<file path="src/rtl/pipe_stage_reg.sv">
// Pipeline stage register with valid/ready handshake, flush-to-bubble and a saturating squash counter.
// Define PIPE_SKID_EN to add a skid entry so that in_ready comes straight from a flop.
module pipe_stage_reg #(
  parameter int unsigned        DATA_W      = 96,
  parameter int unsigned        CTRL_W      = 16,
  parameter logic [CTRL_W-1:0]  CTRL_BUBBLE = {CTRL_W{1'b0}},
  parameter int unsigned        KILL_W      = 8
) (
  input  logic              clk,
  input  logic              reset,
  input  logic              flush,
  input  logic              in_valid,
  output logic              in_ready,
  input  logic [CTRL_W-1:0] in_ctrl,
  input  logic [DATA_W-1:0] in_data,
  output logic              out_valid,
  input  logic              out_ready,
  output logic [CTRL_W-1:0] out_ctrl,
  output logic [DATA_W-1:0] out_data,
  output logic [KILL_W-1:0] kill_cnt
);

  function automatic logic [KILL_W-1:0] sat_add(input logic [KILL_W-1:0] cnt,
                                                input logic [1:0]        inc);
    logic [KILL_W:0] sum;
    sum = {1'b0, cnt} + {{(KILL_W-1){1'b0}}, inc};
    if (sum[KILL_W]) begin
      return {KILL_W{1'b1}};
    end else begin
      return sum[KILL_W-1:0];
    end
  endfunction

  logic              main_valid_q, main_valid_d;
  logic [CTRL_W-1:0] main_ctrl_q,  main_ctrl_d;
  logic [DATA_W-1:0] main_data_q,  main_data_d;
  logic [KILL_W-1:0] kill_cnt_q,   kill_cnt_d;
  logic              skid_valid_q, skid_valid_d;
  logic [CTRL_W-1:0] skid_ctrl_q,  skid_ctrl_d;
  logic [DATA_W-1:0] skid_data_q,  skid_data_d;
  logic              main_free_s;
  logic              xfer_in_s;
  logic              xfer_out_s;
  logic [1:0]        killed_s;

  assign main_free_s = ~main_valid_q | out_ready;
  assign xfer_in_s   = in_valid & in_ready & ~flush;
  assign xfer_out_s  = main_valid_q & out_ready;

`ifdef PIPE_SKID_EN
  assign in_ready = ~skid_valid_q;
`else
  assign in_ready = main_free_s;
`endif

  // Next-state for main/skid entries and the squash counter.
  always_comb begin
    main_valid_d = main_valid_q;
    main_ctrl_d  = main_ctrl_q;
    main_data_d  = main_data_q;
    skid_valid_d = skid_valid_q;
    skid_ctrl_d  = skid_ctrl_q;
    skid_data_d  = skid_data_q;
    kill_cnt_d   = kill_cnt_q;
    killed_s     = 2'd0;
    if (flush) begin
      // An entry consumed downstream in the flush cycle is not a kill.
      killed_s     = {1'b0, main_valid_q & ~out_ready} + {1'b0, skid_valid_q};
      kill_cnt_d   = sat_add(kill_cnt_q, killed_s);
      main_valid_d = 1'b0;
      skid_valid_d = 1'b0;
    end else begin
`ifdef PIPE_SKID_EN
      if (skid_valid_q) begin
        if (out_ready) begin
          main_ctrl_d  = skid_ctrl_q;
          main_data_d  = skid_data_q;
          skid_valid_d = 1'b0;
        end else begin
          skid_valid_d = 1'b1;
        end
      end else if (xfer_in_s) begin
        if (main_free_s) begin
          main_valid_d = 1'b1;
          main_ctrl_d  = in_ctrl;
          main_data_d  = in_data;
        end else begin
          skid_valid_d = 1'b1;
          skid_ctrl_d  = in_ctrl;
          skid_data_d  = in_data;
        end
      end else if (xfer_out_s) begin
        main_valid_d = 1'b0;
      end else begin
        main_valid_d = main_valid_q;
      end
`else
      if (xfer_in_s) begin
        main_valid_d = 1'b1;
        main_ctrl_d  = in_ctrl;
        main_data_d  = in_data;
      end else if (xfer_out_s) begin
        main_valid_d = 1'b0;
      end else begin
        main_valid_d = main_valid_q;
      end
`endif
    end
  end

  // State registers, cleared asynchronously by reset.
  always_ff @(posedge clk or posedge reset) begin
    if (reset) begin
      main_valid_q <= 1'b0;
      main_ctrl_q  <= CTRL_BUBBLE;
      main_data_q  <= {DATA_W{1'b0}};
      skid_valid_q <= 1'b0;
      skid_ctrl_q  <= CTRL_BUBBLE;
      skid_data_q  <= {DATA_W{1'b0}};
      kill_cnt_q   <= {KILL_W{1'b0}};
    end else begin
      main_valid_q <= main_valid_d;
      main_ctrl_q  <= main_ctrl_d;
      main_data_q  <= main_data_d;
      skid_valid_q <= skid_valid_d;
      skid_ctrl_q  <= skid_ctrl_d;
      skid_data_q  <= skid_data_d;
      kill_cnt_q   <= kill_cnt_d;
    end
  end

  // Bubble forced from valid so a stale payload never reaches the next stage.
  assign out_valid = main_valid_q;
  assign out_ctrl  = main_valid_q ? main_ctrl_q : CTRL_BUBBLE;
  assign out_data  = main_valid_q ? main_data_q : {DATA_W{1'b0}};
  assign kill_cnt  = kill_cnt_q;

endmodule

</file>
<file path="config.mk">
export PLATFORM = ihp-sg13g2
export DESIGN_NAME = pipe_stage_reg
export DESIGN_NICKNAME = d
export VERILOG_FILES = /design/src/rtl/pipe_stage_reg.sv
export SDC_FILE = /design/constraint.sdc
export NUM_CORES = 1
export LEC_CHECK = 0
export BUFFER_PORTS_ARGS = -buffer_cell sg13g2_buf_2
export CAP_MARGIN = 30
export CORE_ASPECT_RATIO = 2
export CORE_MARGIN = 17
export CORE_UTILIZATION = 50
export CTS_BUF_LIST = sg13g2_buf_2
export CTS_CLUSTER_SIZE = 8
export DETAILED_ROUTE_END_ITERATION = 7
export HOLD_SLACK_MARGIN = 0.15
export PLACE_DENSITY = 0.83
export SYNTH_ARGS = -nofsm -noshare
export SYNTH_HDL_FRONTEND = slang
export SYNTH_SLANG_ARGS = --single-unit
</file>
<file path="constraint.sdc">
create_clock -name clk -period 3.57 [get_ports clk]
set_input_delay 0.714 -clock clk [delete_from_list [all_inputs] [get_ports clk]]
set_output_delay 0.714 -clock clk [all_outputs]
set_load 0.03 [all_outputs]
</file>
# After elaboration in Yosys (flattened, before gate mapping)
# Index checks and enable logic that the tools add are counted.
[totals] in_bits=117 output_inout_bits=122 register_bits=121 elab_cells=21
[classes] mux=6 addsub=1 n_reduce_logical=2 bitwise=8
[ops] cell="$mux 96" count=1
[ops] cell="$mux 16" count=1
[ops] cell="$add 8x1->9" count=1
[ops] cell="$mux 8" count=1
[ops] cell="$and 1x1->1" count=4
[ops] cell="$mux 1" count=3
[ops] cell="$not 1->1" count=3
[ops] cell="$reduce_bool 3->1" count=1
[ops] cell="$reduce_and 2->1" count=1
[ops] cell="$or 1x1->1" count=1

# Depth between registers and ports, before layout
# Gate-level depths: netlist of the first run.
[logic_depth] depth_word=6 depth_mapped=7 depth_no_buf=5

# Worst setup path after synthesis of the first run
# Ideal clock, no wire load.
[synth_path] kind="input to output" startpoint="input port out_ready" endpoint="output port in_ready" required_ps=2856 cell_stages=2 path_slack_ps=1996 n_path_buf=0 arrival_time_ps=860 cell_sequence="nor2b_2 inv_4"
[synth_via] elab_chain_cells=1
[synth_rtl] item="start, declared" line="17" text="input logic out_ready,"
[synth_rtl] item="$or 1x1->1" line="46" text="assign main_free_s = ~main_valid_q | out_ready;"
[synth_rtl] item="end, declared" line="13" text="output logic in_ready,"
# No other way between the ends.

# Final worst setup path of the first run
[layout_path] startpoint="register main_valid_q, in the netlist out_valid" endpoint="output port out_data[78]"
[layout_via] elab_chain_cells=1
[layout_rtl] item="start, declared" line="34" text="logic main_valid_q, main_valid_d;"
[layout_rtl] item="start signal, assigned" line="122" text="main_valid_q <= main_valid_d;"
[layout_rtl] item="$mux 96" line="135" text="assign out_data = main_valid_q ? main_data_q : {DATA_W{1'b0}};"
[layout_rtl] item="end, declared" line="19" text="output logic [DATA_W-1:0] out_data,"
# No other way between the ends.

==> results of run 1 <==
## final cells by class
type                    instances  area [sq um]
clock buffers                  49         444.5
multi-input cells             257          3395
inverters                       5         32.66
flip-flops and latches        121          5928
fillers                       882          6457
repair buffers                295          2582
clock inverters                 7         38.10
## where the power goes
group          switching, mW  total [mW]  internal (mW)
registers             0.0872        2.18           2.09
logic                  0.259       0.516          0.256
clock network          0.338       0.613          0.274
total                  0.684        3.31           2.62
## metrics by stage
stage	utilization	power (mW)	hold WS (ns)
2_1_floorplan	-	2.523	0.2977
3_3_place_gp	0.6324	2.695	0.2942
3_5_place_dp	0.6324	2.716	0.3085
4_1_cts	0.6579	3.314	0.3210
5_1_grt	0.6579	3.428	0.3279
6_report	0.6579	3.306	0.3169
## worst max-delay path, delay by kind of cell (launching register included)
kind	cells	cell delay, ns
buf+inv	6	0.96
flops	1	0.26
simple gates	1	0.12
## registers in the layout, indices dropped and copies added (netlist names)
name,flops
main_data_q,96
main_ctrl_q,16
kill_cnt,8
out_valid,1
## layout by cell type (no fill, tap or decap)
master    synthesis  routed
and2_1          112     112
nand2_2           1       1
nand2b_1          2       2
o21ai_1           2       2
nor3_1            1       1
nor2b_2           1       1
dfrbpq_1        121     121
nor2b_1           1       1
nor2_1            3       3
buf_2             4     292
nand3_1           5       5
buf_1            12      52
nor3_2            1       1
nor4_2            1       1
nand2_1           5       5
mux2_1          116     116
inv_1             4      11
or2_1             2       2
inv_4             1       1
a21oi_1           4       4
## metal layers
metal,wire length (um),track usage
Metal5,0,0
Metal4,357,0
Metal2,12810,0.2744
Metal3,8844,0.1331
## logic make-up (layout without fill, tap and decap cells)
logic type | after synthesis | after routing | share of synthesized area
and+or+nand+nor | 135 | 135 | 0.1272
buffers and inverters | 31 | 356 | 0.04034
muxes | 116 | 116 | 0.2167
DFF | 121 | 121 | 0.6102
AOI/OAI and AO/OA | 6 | 6 | 0.005603
## final timing paths
kind                                  from               to  cells past startpoint
setup / recovery                 out_valid     out_data[78]                      7
hold / removal             main_data_q[91]  main_data_q[91]                      1
setup reg to reg                 out_valid  main_data_q[75]                      6
hold reg to reg            main_data_q[91]  main_data_q[91]                      1
max in group asynchronous            reset  main_data_q[78]                      6
min in group asynchronous            reset   main_data_q[3]                      2
==> summary.md, run 1 <==
| Metric | Value |
|---|---|
| Sum of overflow across all layers after global routing | `0` |
| Site Rows | `51` |
| Reg-to-reg slack, setup | `1.75 ns` |
| Final cell area excluding filler cells | `12420 sq um` |
| Starting DRC count in detailed routing | `223` |
| Clock Sinks | `121` |
| Pwr/cell area | `266.2 nW/um^2` |
| Worst-case clock buffer depth | `3` |
| Number of H-tree branching levels | `5` |
| Antenna violations before repair | `0` |
| Antenna-violating nets left | `0` |
| Yosys reg bits | `121` |
| Class of the most critical hold timing path | `flop to flop` |
| Count of input and output buffers | `238` |
| Pins over their fanout limit | `1` |
| Setup CP Type | `flop to output port` |
| Fin crit period | `2.472 ns` |
| Chip Width | `132.6 um` |
| Total placed instance area | `11940 sq um` |
| Antenna diodes | `0` |
| Number of tap cells added at floorplan | `0` |
| Postcts setup bufs | `0` |
| Layout cell share with drive strength beyond 1 | `0.4046` |
| Setup repair after global routing missed its margin | `no` |
| WL final | `22010 um` |
| Routed length per instance | `29.99 um` |
| Post-CTS clock slew at the launch and capture registers of the worst setup and hold paths | `0.05 ns` |
| Clock root cell | `buf_2` |
| Via count | `4074` |
| Vertical die dimension | `231.1 um` |
| Failing checks | `fanout limit` |
| Remaining design rule violation count | `0` |
| Starting Density | `0.5146` |
| Ys flop type | `dfrbpq_1` |
| Share of the cycle needed by the critical path after routing | `0.6924` |
| Slowest CP cell | `dfrbpq_1` |
| Number of optimization iterations in the first detailed-route pass | `4` |
| Via density per instance | `5.550` |
| Via count of the first global-routing pass | `4285` |
| Netlist area before placement | `9714 sq um` |
| Category of the worst setup path launch point | `flop` |
| Final Wtd Congestion | `0.5903` |
| Number of maximum-capacitance violations | `0` |
| Synth-to-Final Area Change | `27.85%` |
| Gate Count Post-Synth | `409` |
| Number of warning messages in the yosys log | `1` |
| Worst EP arrival | `1.76 ns` |
| Transition time of the tightest slew-check pin | `0.5457 ns` |
| Number of nets in the layout | `846` |
| Setup skew after layout | `0.01804 ns` |
| Dominant cell by count in the synthesized netlist | `dfrbpq_1` |
| Count of pins over their slew limit | `0` |
| Sequential fraction of the synthesis area | `0.6102` |
| CP endpoint kind | `output port` |
| Most instantiated cells after synthesis | `121 x dfrbpq_1, 116 x mux2_1, 112 x and2_1` |
| Die footprint | `30640 sq um` |
| Largest net degree at the start of global routing | `17` |
| Worst vdd rail ir drop | `2.093 mV` |
| Mean cell area of the mapped netlist | `23.75 sq um` |
| Share of the synthesized area in the top cell type | `0.6102` |
| Post-Synthesis Net Count | `526` |
| Rel. slew slack | `0.7824` |
| Post-CTS Hold Fix Bufs | `0` |
| Area of the core | `18880 sq um` |
| Number of cells after detailed placement | `678` |
| Cell repeated most along the worst path | `buf_1` |
| Final Non-Filler Cells | `734` |
| Post-cts repair resize count | `0` |
| Dpl ws | `1.278 ns` |
| Final worst slack | `1.098 ns` |
| TritonCTS clock tree | `built` |
| Number of top-level pins | `239` |
| Critical-path maximum fanout | `8` |
| Max Clock Freq | `0.4046 GHz` |
| Outcome | `finished with violations` |
| Delay contributed by the slowest stage of the critical path | `0.26 ns` |
| Synth cell types | `21` |
| Wire length of the first global-routing pass | `32780 um` |
| GRT Util Overall | `0.09788` |
| Ordered list of cells on the worst path | `buf_2 > buf_1 > buf_1 > buf_1 > buf_1 > and2_1 > buf_2` |
| Cells taking the most area after synthesis | `dfrbpq_1 61%, mux2_1 22%, and2_1 10%` |
| Total setup violations reported at the end of the flow | `0` |
| Required time of the critical path | `2.86 ns` |
| Number of buffers created by CTS | `49` |
| Leakage power summed over all cells | `495.3 nW` |
| Insertion delay of the later-clocked pin in the worst-skew pair | `0.42 ns` |
| Half-perimeter wire length after detailed placement | `18070 um` |
| Final hold violation count | `0` |
| Cell type with the highest aggregate area in the netlist | `dfrbpq_1` |
| Sum Neg Setup Slack | `0 ns` |
Power figures use the tool's default switching activity.
==> run 2: changes to the inputs <==
--- a/config.mk
+++ b/config.mk
@@ -5,16 +5,17 @@
 export SDC_FILE = /design/constraint.sdc
 export NUM_CORES = 1
 export LEC_CHECK = 0
+export ABC_AREA = 1
 export BUFFER_PORTS_ARGS = -buffer_cell sg13g2_buf_2
 export CAP_MARGIN = 30
 export CORE_ASPECT_RATIO = 2
 export CORE_MARGIN = 17
-export CORE_UTILIZATION = 50
+export CORE_UTILIZATION = 46
 export CTS_BUF_LIST = sg13g2_buf_2
 export CTS_CLUSTER_SIZE = 8
 export DETAILED_ROUTE_END_ITERATION = 7
 export HOLD_SLACK_MARGIN = 0.15
-export PLACE_DENSITY = 0.83
+export PLACE_DENSITY = 0.8
 export SYNTH_ARGS = -nofsm -noshare
 export SYNTH_HDL_FRONTEND = slang
 export SYNTH_SLANG_ARGS = --single-unit
==> constraint.sdc (replaced) <==
create_clock -name clk -period 2.16 [get_ports clk]
set_input_delay 0.432 -clock clk [delete_from_list [all_inputs] [get_ports clk]]
set_output_delay 0.432 -clock clk [all_outputs]
set_load 0.03 [all_outputs]
==> summary.md, run 2 <==
| Metric | Value |
|---|---|
| Clock root cell | `buf_2` |
| CP endpoint kind | `output port` |
| Reg-to-reg slack, setup | `0.70 ns` |
| Rel. slew slack | `0.8480` |
| Clock Sinks | `121` |
| Leakage power summed over all cells | `588.8 nW` |
| Antenna diodes | `0` |
| TritonCTS clock tree | `built` |
| Capture endpoint of the worst hold path | `main_data_q[30]` |
| Site Rows | `54` |
| Routed length per instance | `26.04 um` |
| Netlist area before placement | `10020 sq um` |
| Transition time of the tightest slew-check pin | `0.3812 ns` |
| Worst-case clock buffer depth | `3` |
| Count of pins over their slew limit | `0` |
| Share of the synthesized area in the top cell type | `0.5917` |
| Postcts setup bufs | `0` |
| Register with the most flip-flops | `main_data_q` |
| Dpl ws | `0.4529 ns` |
| Category of the worst setup path launch point | `flop` |
| Number of H-tree branching levels | `5` |
| Cell type with the highest aggregate area in the netlist | `dfrbpq_1` |
| Vertical die dimension | `242.7 um` |
| Number of maximum-capacitance violations | `0` |
| Number of flip-flops in the largest register | `96` |
| Critical-path maximum fanout | `7` |
| Via count | `4628` |
| Remaining design rule violation count | `0` |
| Worst vdd rail ir drop | `4.520 mV` |
| Synth-to-Final Area Change | `33.87%` |
| Sum Neg Setup Slack | `0 ns` |
| Cell-internal power | `4.381 mW` |
| Fin crit period | `1.920 ns` |
| Largest net degree at the start of global routing | `17` |
| Setup repair after global routing missed its margin | `no` |
| Worst EP arrival | `1.49 ns` |
| Cell depth of the worst hold path | `2` |
| Outcome | `finished with violations` |
| Failing checks | `fanout limit` |
| Setup skew after layout | `0.01686 ns` |
| Half-perimeter wire length after detailed placement | `18130 um` |
| Number of optimization iterations in the first detailed-route pass | `4` |
| Sum of overflow across all layers after global routing | `0` |
| Pwr/cell area | `417.0 nW/um^2` |
| Required time of the critical path | `1.73 ns` |
| Post-CTS Hold Fix Bufs | `0` |
| Post-CTS clock slew at the launch and capture registers of the worst setup and hold paths | `0.05 ns` |
| Final worst slack | `0.2398 ns` |
| Layout cell share with drive strength beyond 1 | `0.3356` |
| Sequential share of power | `0.647` |
| Sequential fraction of the synthesis area | `0.5917` |
| Number of nets in the layout | `1003` |
| Startpoint of the most critical register-to-register path | `out_valid` |
| Insertion delay of the later-clocked pin in the worst-skew pair | `0.42 ns` |
| Highest-count cells in the layout ignoring fill and taps | `292 x buf_2, 127 x inv_1, 121 x nand2_1, 121 x dfrbpq_1, 112 x mux2_1` |
| Synth cell types | `17` |
| Final Util | `0.6337` |
| Gate Count Post-Synth | `528` |
| GRT Util Overall | `0.09125` |
| Starting DRC count in detailed routing | `274` |
| Capture instance of the worst register-to-register path | `main_data_q[31]` |
| Antenna-violating nets left | `0` |
| Switching Fraction | `0.2164` |
| WL final | `23200 um` |
| Antenna violations before repair | `0` |
| Die footprint | `33580 sq um` |
| Number of warning messages in the yosys log | `1` |
| Setup CP Type | `flop to output port` |
| Yosys reg bits | `121` |
| Ys flop type | `dfrbpq_1` |
| Mean cell area of the mapped netlist | `18.97 sq um` |
| Starting Density | `0.4733` |
| Logic pwr share | `0.171` |
| Number of buffers created by CTS | `49` |
| Number of cells after detailed placement | `801` |
| Post-Synthesis Net Count | `645` |
| Final hold violation count | `0` |
| Final Wtd Congestion | `0.6010` |
| Pins over their fanout limit | `1` |
| Final Non-Filler Cells | `891` |
| Number of cell instances on the worst register-to-register path | `6` |
| Wire length of the first global-routing pass | `33960 um` |
| Class of the most critical hold timing path | `primary input to flop` |
| Share of the cycle needed by the critical path after routing | `0.8890` |
| Max Clock Freq | `0.5208 GHz` |
| Chip Width | `138.3 um` |
| Via density per instance | `5.194` |
| Proportion of power drawn by the clock network | `0.182` |
| Area of the core | `21160 sq um` |
| Most instantiated cells after synthesis | `121 x dfrbpq_1, 121 x inv_1, 121 x nand2_1` |
| Min-delay src | `in_data[30]` |
| Post-cts repair resize count | `0` |
| Switching power | `1.210 mW` |
| Number of tap cells added at floorplan | `0` |
| Via count of the first global-routing pass | `4790` |
| Leading cell type in the layout, fill and taps excluded | `buf_2` |
| Total setup violations reported at the end of the flow | `0` |
| Number of top-level pins | `239` |
| Count of input and output buffers | `238` |
| Filler Cell Count | `1010` |
| Cells taking the most area after synthesis | `dfrbpq_1 59%, mux2_1 20%, nand2_1 8.8%` |
## run 2: worst max-delay path by stage
stage,start,end,slack [ns],depth (start not counted)
floorplan,reset,kill_cnt[0],0.46,1
global placement,out_ready,main_data_q[35],0.54,8
detailed placement,out_ready,main_data_q[30],0.45,8
CTS,out_valid,out_data[84],0.20,6
global route,out_valid,out_data[83],0.03,6
finish,out_valid,out_data[83],0.24,6
## run 2: per-stage QoR
stage	hold WS [ns]	power, mW	instance area [sq um]
floorplan	0.2992	4.203	10020
global placement	0.3021	4.537	12370
detailed placement	0.3098	4.568	12370
CTS	0.1686	5.564	12860
global route	0.1402	5.817	13410
finish	0.2081	5.592	13410
## run 2: final cells by class
cell class | count | area [sq um] | area share
Clock buffer | 49 | 444.5 | 0.03315
Clock inverter | 7 | 38.10 | 0.002841
Inverter | 121 | 660.4 | 0.04925
Multi-Input combinational cell | 260 | 3150 | 0.2349
Sequential cell | 121 | 5928 | 0.4420
Timing Repair Buffer | 333 | 3190 | 0.2379
## run 2: routing by layer
layer | vias up | track usage | wire length, um
Metal1 | 2419 | - | -
Metal2 | 2128 | 0.2396 | 12610
Metal3 | 81 | 0.1370 | 9981
Metal4 | 0 | 0.001672 | 607
Metal5 | - | 0 | 0
## run 2: power groups by stage
stage / Combinational, mW / Sequential [mW] / Clock (mW)
global placement: 0.889 / 3.65 / 0
finish: 0.955 / 3.62 / 1.02
CTS: 0.917 / 3.62 / 1.03
detailed placement: 0.913 / 3.66 / 0
floorplan: 0.569 / 3.63 / 0
global route: 1.03 / 3.65 / 1.14
## run 2: cell families (layout without fill, tap and decap cells)
group | count (synthesis) | after routing | share of synthesized area
buf+inv | 147 | 510 | 0.09382
simple gates | 142 | 142 | 0.1061
flops | 121 | 121 | 0.5917
mux | 112 | 112 | 0.2029
compound gates | 6 | 6 | 0.005434
## run 2: critical path, cell delays in order (launching register included)
cell,delay (ns)
dfrbpq_1,0.32
buf_2,0.17
buf_1,0.15
buf_1,0.16
nand2_1,0.09
inv_1,0.05
buf_2,0.13
==> run 3: changes to the inputs <==
==> config.mk (replaced) <==
export PLATFORM = ihp-sg13g2
export DESIGN_NAME = pipe_stage_reg
export DESIGN_NICKNAME = d
export VERILOG_FILES = /design/src/rtl/pipe_stage_reg.sv
export SDC_FILE = /design/constraint.sdc
export NUM_CORES = 1
export LEC_CHECK = 0
export ABC_AREA = 1
export CORE_ASPECT_RATIO = 2
export CORE_MARGIN = 17
export CORE_UTILIZATION = 57
export CTS_BUF_LIST = sg13g2_buf_2
export CTS_CLUSTER_SIZE = 8
export DETAILED_ROUTE_END_ITERATION = 7
export DONT_BUFFER_PORTS = 1
export HOLD_SLACK_MARGIN = 0.15
export PLACE_DENSITY = 0.79
export SYNTH_ARGS = -nofsm -noshare
export SYNTH_HDL_FRONTEND = slang
export SYNTH_SLANG_ARGS = --single-unit
==> constraint.sdc (replaced) <==
create_clock -name clk -period 2.16 [get_ports clk]
set_input_delay 0.324 -clock clk [delete_from_list [all_inputs] [get_ports clk]]
set_output_delay 0.324 -clock clk [all_outputs]
set_load 0.03 [all_outputs]
==> summary.md, run 3 (synthesis gave the netlist of run 2 again) <==
| Metric | Value |
|---|---|
| Outcome | `finished with violations` |
| Failing checks | `fanout limit` |
| Setup repair after global routing missed its margin | `no` |
| Highest-count cells in the layout ignoring fill and taps | `127 x inv_1, 121 x nand2_1, 121 x dfrbpq_1, 114 x dlygate4sd3_1, 112 x mux2_1` |
| Capture instance of the worst register-to-register path | `out_valid` |
| Worst vdd rail ir drop | `6.883 mV` |
| Critical-path maximum fanout | `8` |
| Sum of overflow across all layers after global routing | `0` |
| TritonCTS clock tree | `built` |
| Number of H-tree branching levels | `5` |
| Final cell area excluding filler cells | `12550 sq um` |
| Slowest CP cell | `dfrbpq_1` |
| Area of the core | `17250 sq um` |
| Worst hold-check slack | `0.2853 ns` |
| WL final | `24100 um` |
| Pins over their fanout limit | `1` |
| Leading cell type in the layout, fill and taps excluded | `inv_1` |
| Setup skew after layout | `0.01183 ns` |
| Ordered list of cells on the worst path | `buf_1 > buf_2 > buf_1 > buf_1 > nand2_1 > inv_1` |
| Number of flip-flops in the largest register | `96` |
| Category of the worst setup path launch point | `flop` |
| Final worst slack | `0.1789 ns` |
| Number of cells after detailed placement | `564` |
| Final Non-Filler Cells | `734` |
| Final hold violation count | `0` |
| Fin crit period | `1.981 ns` |
| Largest net degree at the start of global routing | `17` |
| Starting DRC count in detailed routing | `265` |
| First element of the critical path | `out_valid` |
| GRT Util Overall | `0.1183` |
| Post-CTS clock slew at the launch and capture registers of the worst setup and hold paths | `0.05 ns` |
| Starting Density | `0.5808` |
| Class of the most critical hold timing path | `primary input to asynchronous set/reset pin` |
| Required time of the critical path | `1.84 ns` |
| Largest delay contributor family on the critical path | `buffers and inverters` |
| Reg-to-reg slack, setup | `0.50 ns` |
| Via count | `4421` |
| Chip Width | `127.7 um` |
| Worst EP arrival | `1.66 ns` |
| Total power draw | `5.522 mW` |
| Metal3 WL | `9662 um` |
| Length of routed wiring on Metal2 | `13240 um` |
| Routed length per instance | `32.84 um` |
| Antenna violations before repair | `0` |
| Remaining design rule violation count | `0` |
| Wire length of the first global-routing pass | `35860 um` |
| Via density per instance | `6.023` |
| Sum Neg Setup Slack | `0 ns` |
| Worst-case clock buffer depth | `3` |
| Transition time of the tightest slew-check pin | `0.3414 ns` |
| Final Wtd Congestion | `0.5848` |
| Startpoint of the most critical register-to-register path | `out_valid` |
| Number of maximum-capacitance violations | `0` |
| Share of the cycle needed by the critical path after routing | `0.9172` |
| Final Util | `0.7275` |
| Number of top-level pins | `239` |
| Total setup violations reported at the end of the flow | `0` |
| Half-perimeter wire length after detailed placement | `16470 um` |
| Count of pins over their slew limit | `0` |
| Total placed instance area | `10200 sq um` |
| Antenna diodes | `0` |
| Count of input and output buffers | `0` |
| CP endpoint kind | `output port` |
| Register with the most flip-flops | `main_data_q` |
| Layout cell share with drive strength beyond 1 | `0.08174` |
| Max Clock Freq | `0.5048 GHz` |
| Setup CP Type | `flop to output port` |
| Vertical die dimension | `221.5 um` |
| Clock root cell | `buf_2` |
| Die footprint | `28290 sq um` |
| Leakage power summed over all cells | `414.4 nW` |
| Number of nets in the layout | `846` |
| Antenna-violating nets left | `0` |
| Number of optimization iterations in the first detailed-route pass | `4` |
| Number of buffers created by CTS | `49` |
| Number of tap cells added at floorplan | `0` |
| Clock Sinks | `121` |
| Pwr/cell area | `440.0 nW/um^2` |
| Synth-to-Final Area Change | `25.27%` |
| Total Metal4 wirelength after detailed routing | `1199 um` |
| Via count of the first global-routing pass | `4545` |
| Critical Path Stages | `6` |
| Dpl ws | `0.6621 ns` |
| Last element of the critical path | `out_data[73]` |
| Delay contributed by the slowest stage of the critical path | `0.28 ns` |
| Cell repeated most along the worst path | `buf_1` |
| Rel. slew slack | `0.8638` |
| Site Rows | `49` |
| Total buffers and inverters traversed by the critical path | `5` |
| Number of cell instances on the worst register-to-register path | `6` |
| Insertion delay of the later-clocked pin in the worst-skew pair | `0.41 ns` |
run 3: cell types whose count changed in the layout (fill, tap and decap cells not counted):
cell           before  now
buf_1              54   56
buf_2             292   54
dlygate4sd3_1      34  114
buf_8               1    0
run 3: area by class of cell:
| type | count | area (sq um) |
|---|---|---|
| fill | 627 | 4699 |
| inverter | 121 | 660.4 |
| sequential | 121 | 5928 |
| clock buffer | 49 | 444.5 |
| timing repair buffer | 176 | 2328 |
| multi-input combinational | 260 | 3150 |
| clock inverter | 7 | 38.10 |
run 3: worst min-delay path by stage:
stage / start / to / slack (ns)
5_1_grt: reset / main_data_q[25] / 0.24
3_3_place_gp: main_data_q[23] / main_data_q[23] / 0.31
4_1_cts: out_ready / kill_cnt[0] / 0.22
2_1_floorplan: main_data_q[28] / main_data_q[28] / 0.30
6_report: reset / main_data_q[25] / 0.29
3_5_place_dp: main_data_q[77] / main_data_q[77] / 0.31
run 3: worst reg2reg max path, delay by kind of cell, from the launching register on:
kind / cells / stage delay, ns
flip-flops: 1 / 0.28
AND/OR/NAND/NOR: 2 / 0.38
buffers and inverters: 3 / 0.79
AO/OA/AOI/OAI: 1 / 0.09
run 3: power breakdown:
group / switching (mW) / internal, mW / total [mW]
Combinational: 0.439 / 0.382 / 0.821
Sequential: 0.199 / 3.47 / 3.67
Clock: 0.581 / 0.454 / 1.04
run 3: repair_timing:
item | in CTS | in global routing
gates resized for setup | 0 | 2
endpoints found under the setup margin | 0 | 12
endpoints found under the hold margin | 115 | 0
setup buffers | 0 | 0
hold buffers | 114 | 0
run 3: per-layer routing:
layer | up-vias | share of wire | global-route usage
Metal1 | 2104 | - | -
Metal2 | 2168 | 0.55 | 0.3196
Metal3 | 147 | 0.40 | 0.1616
Metal4 | 2 | 0.050 | 0.01002
Metal5 | - | 0.000083 | 0
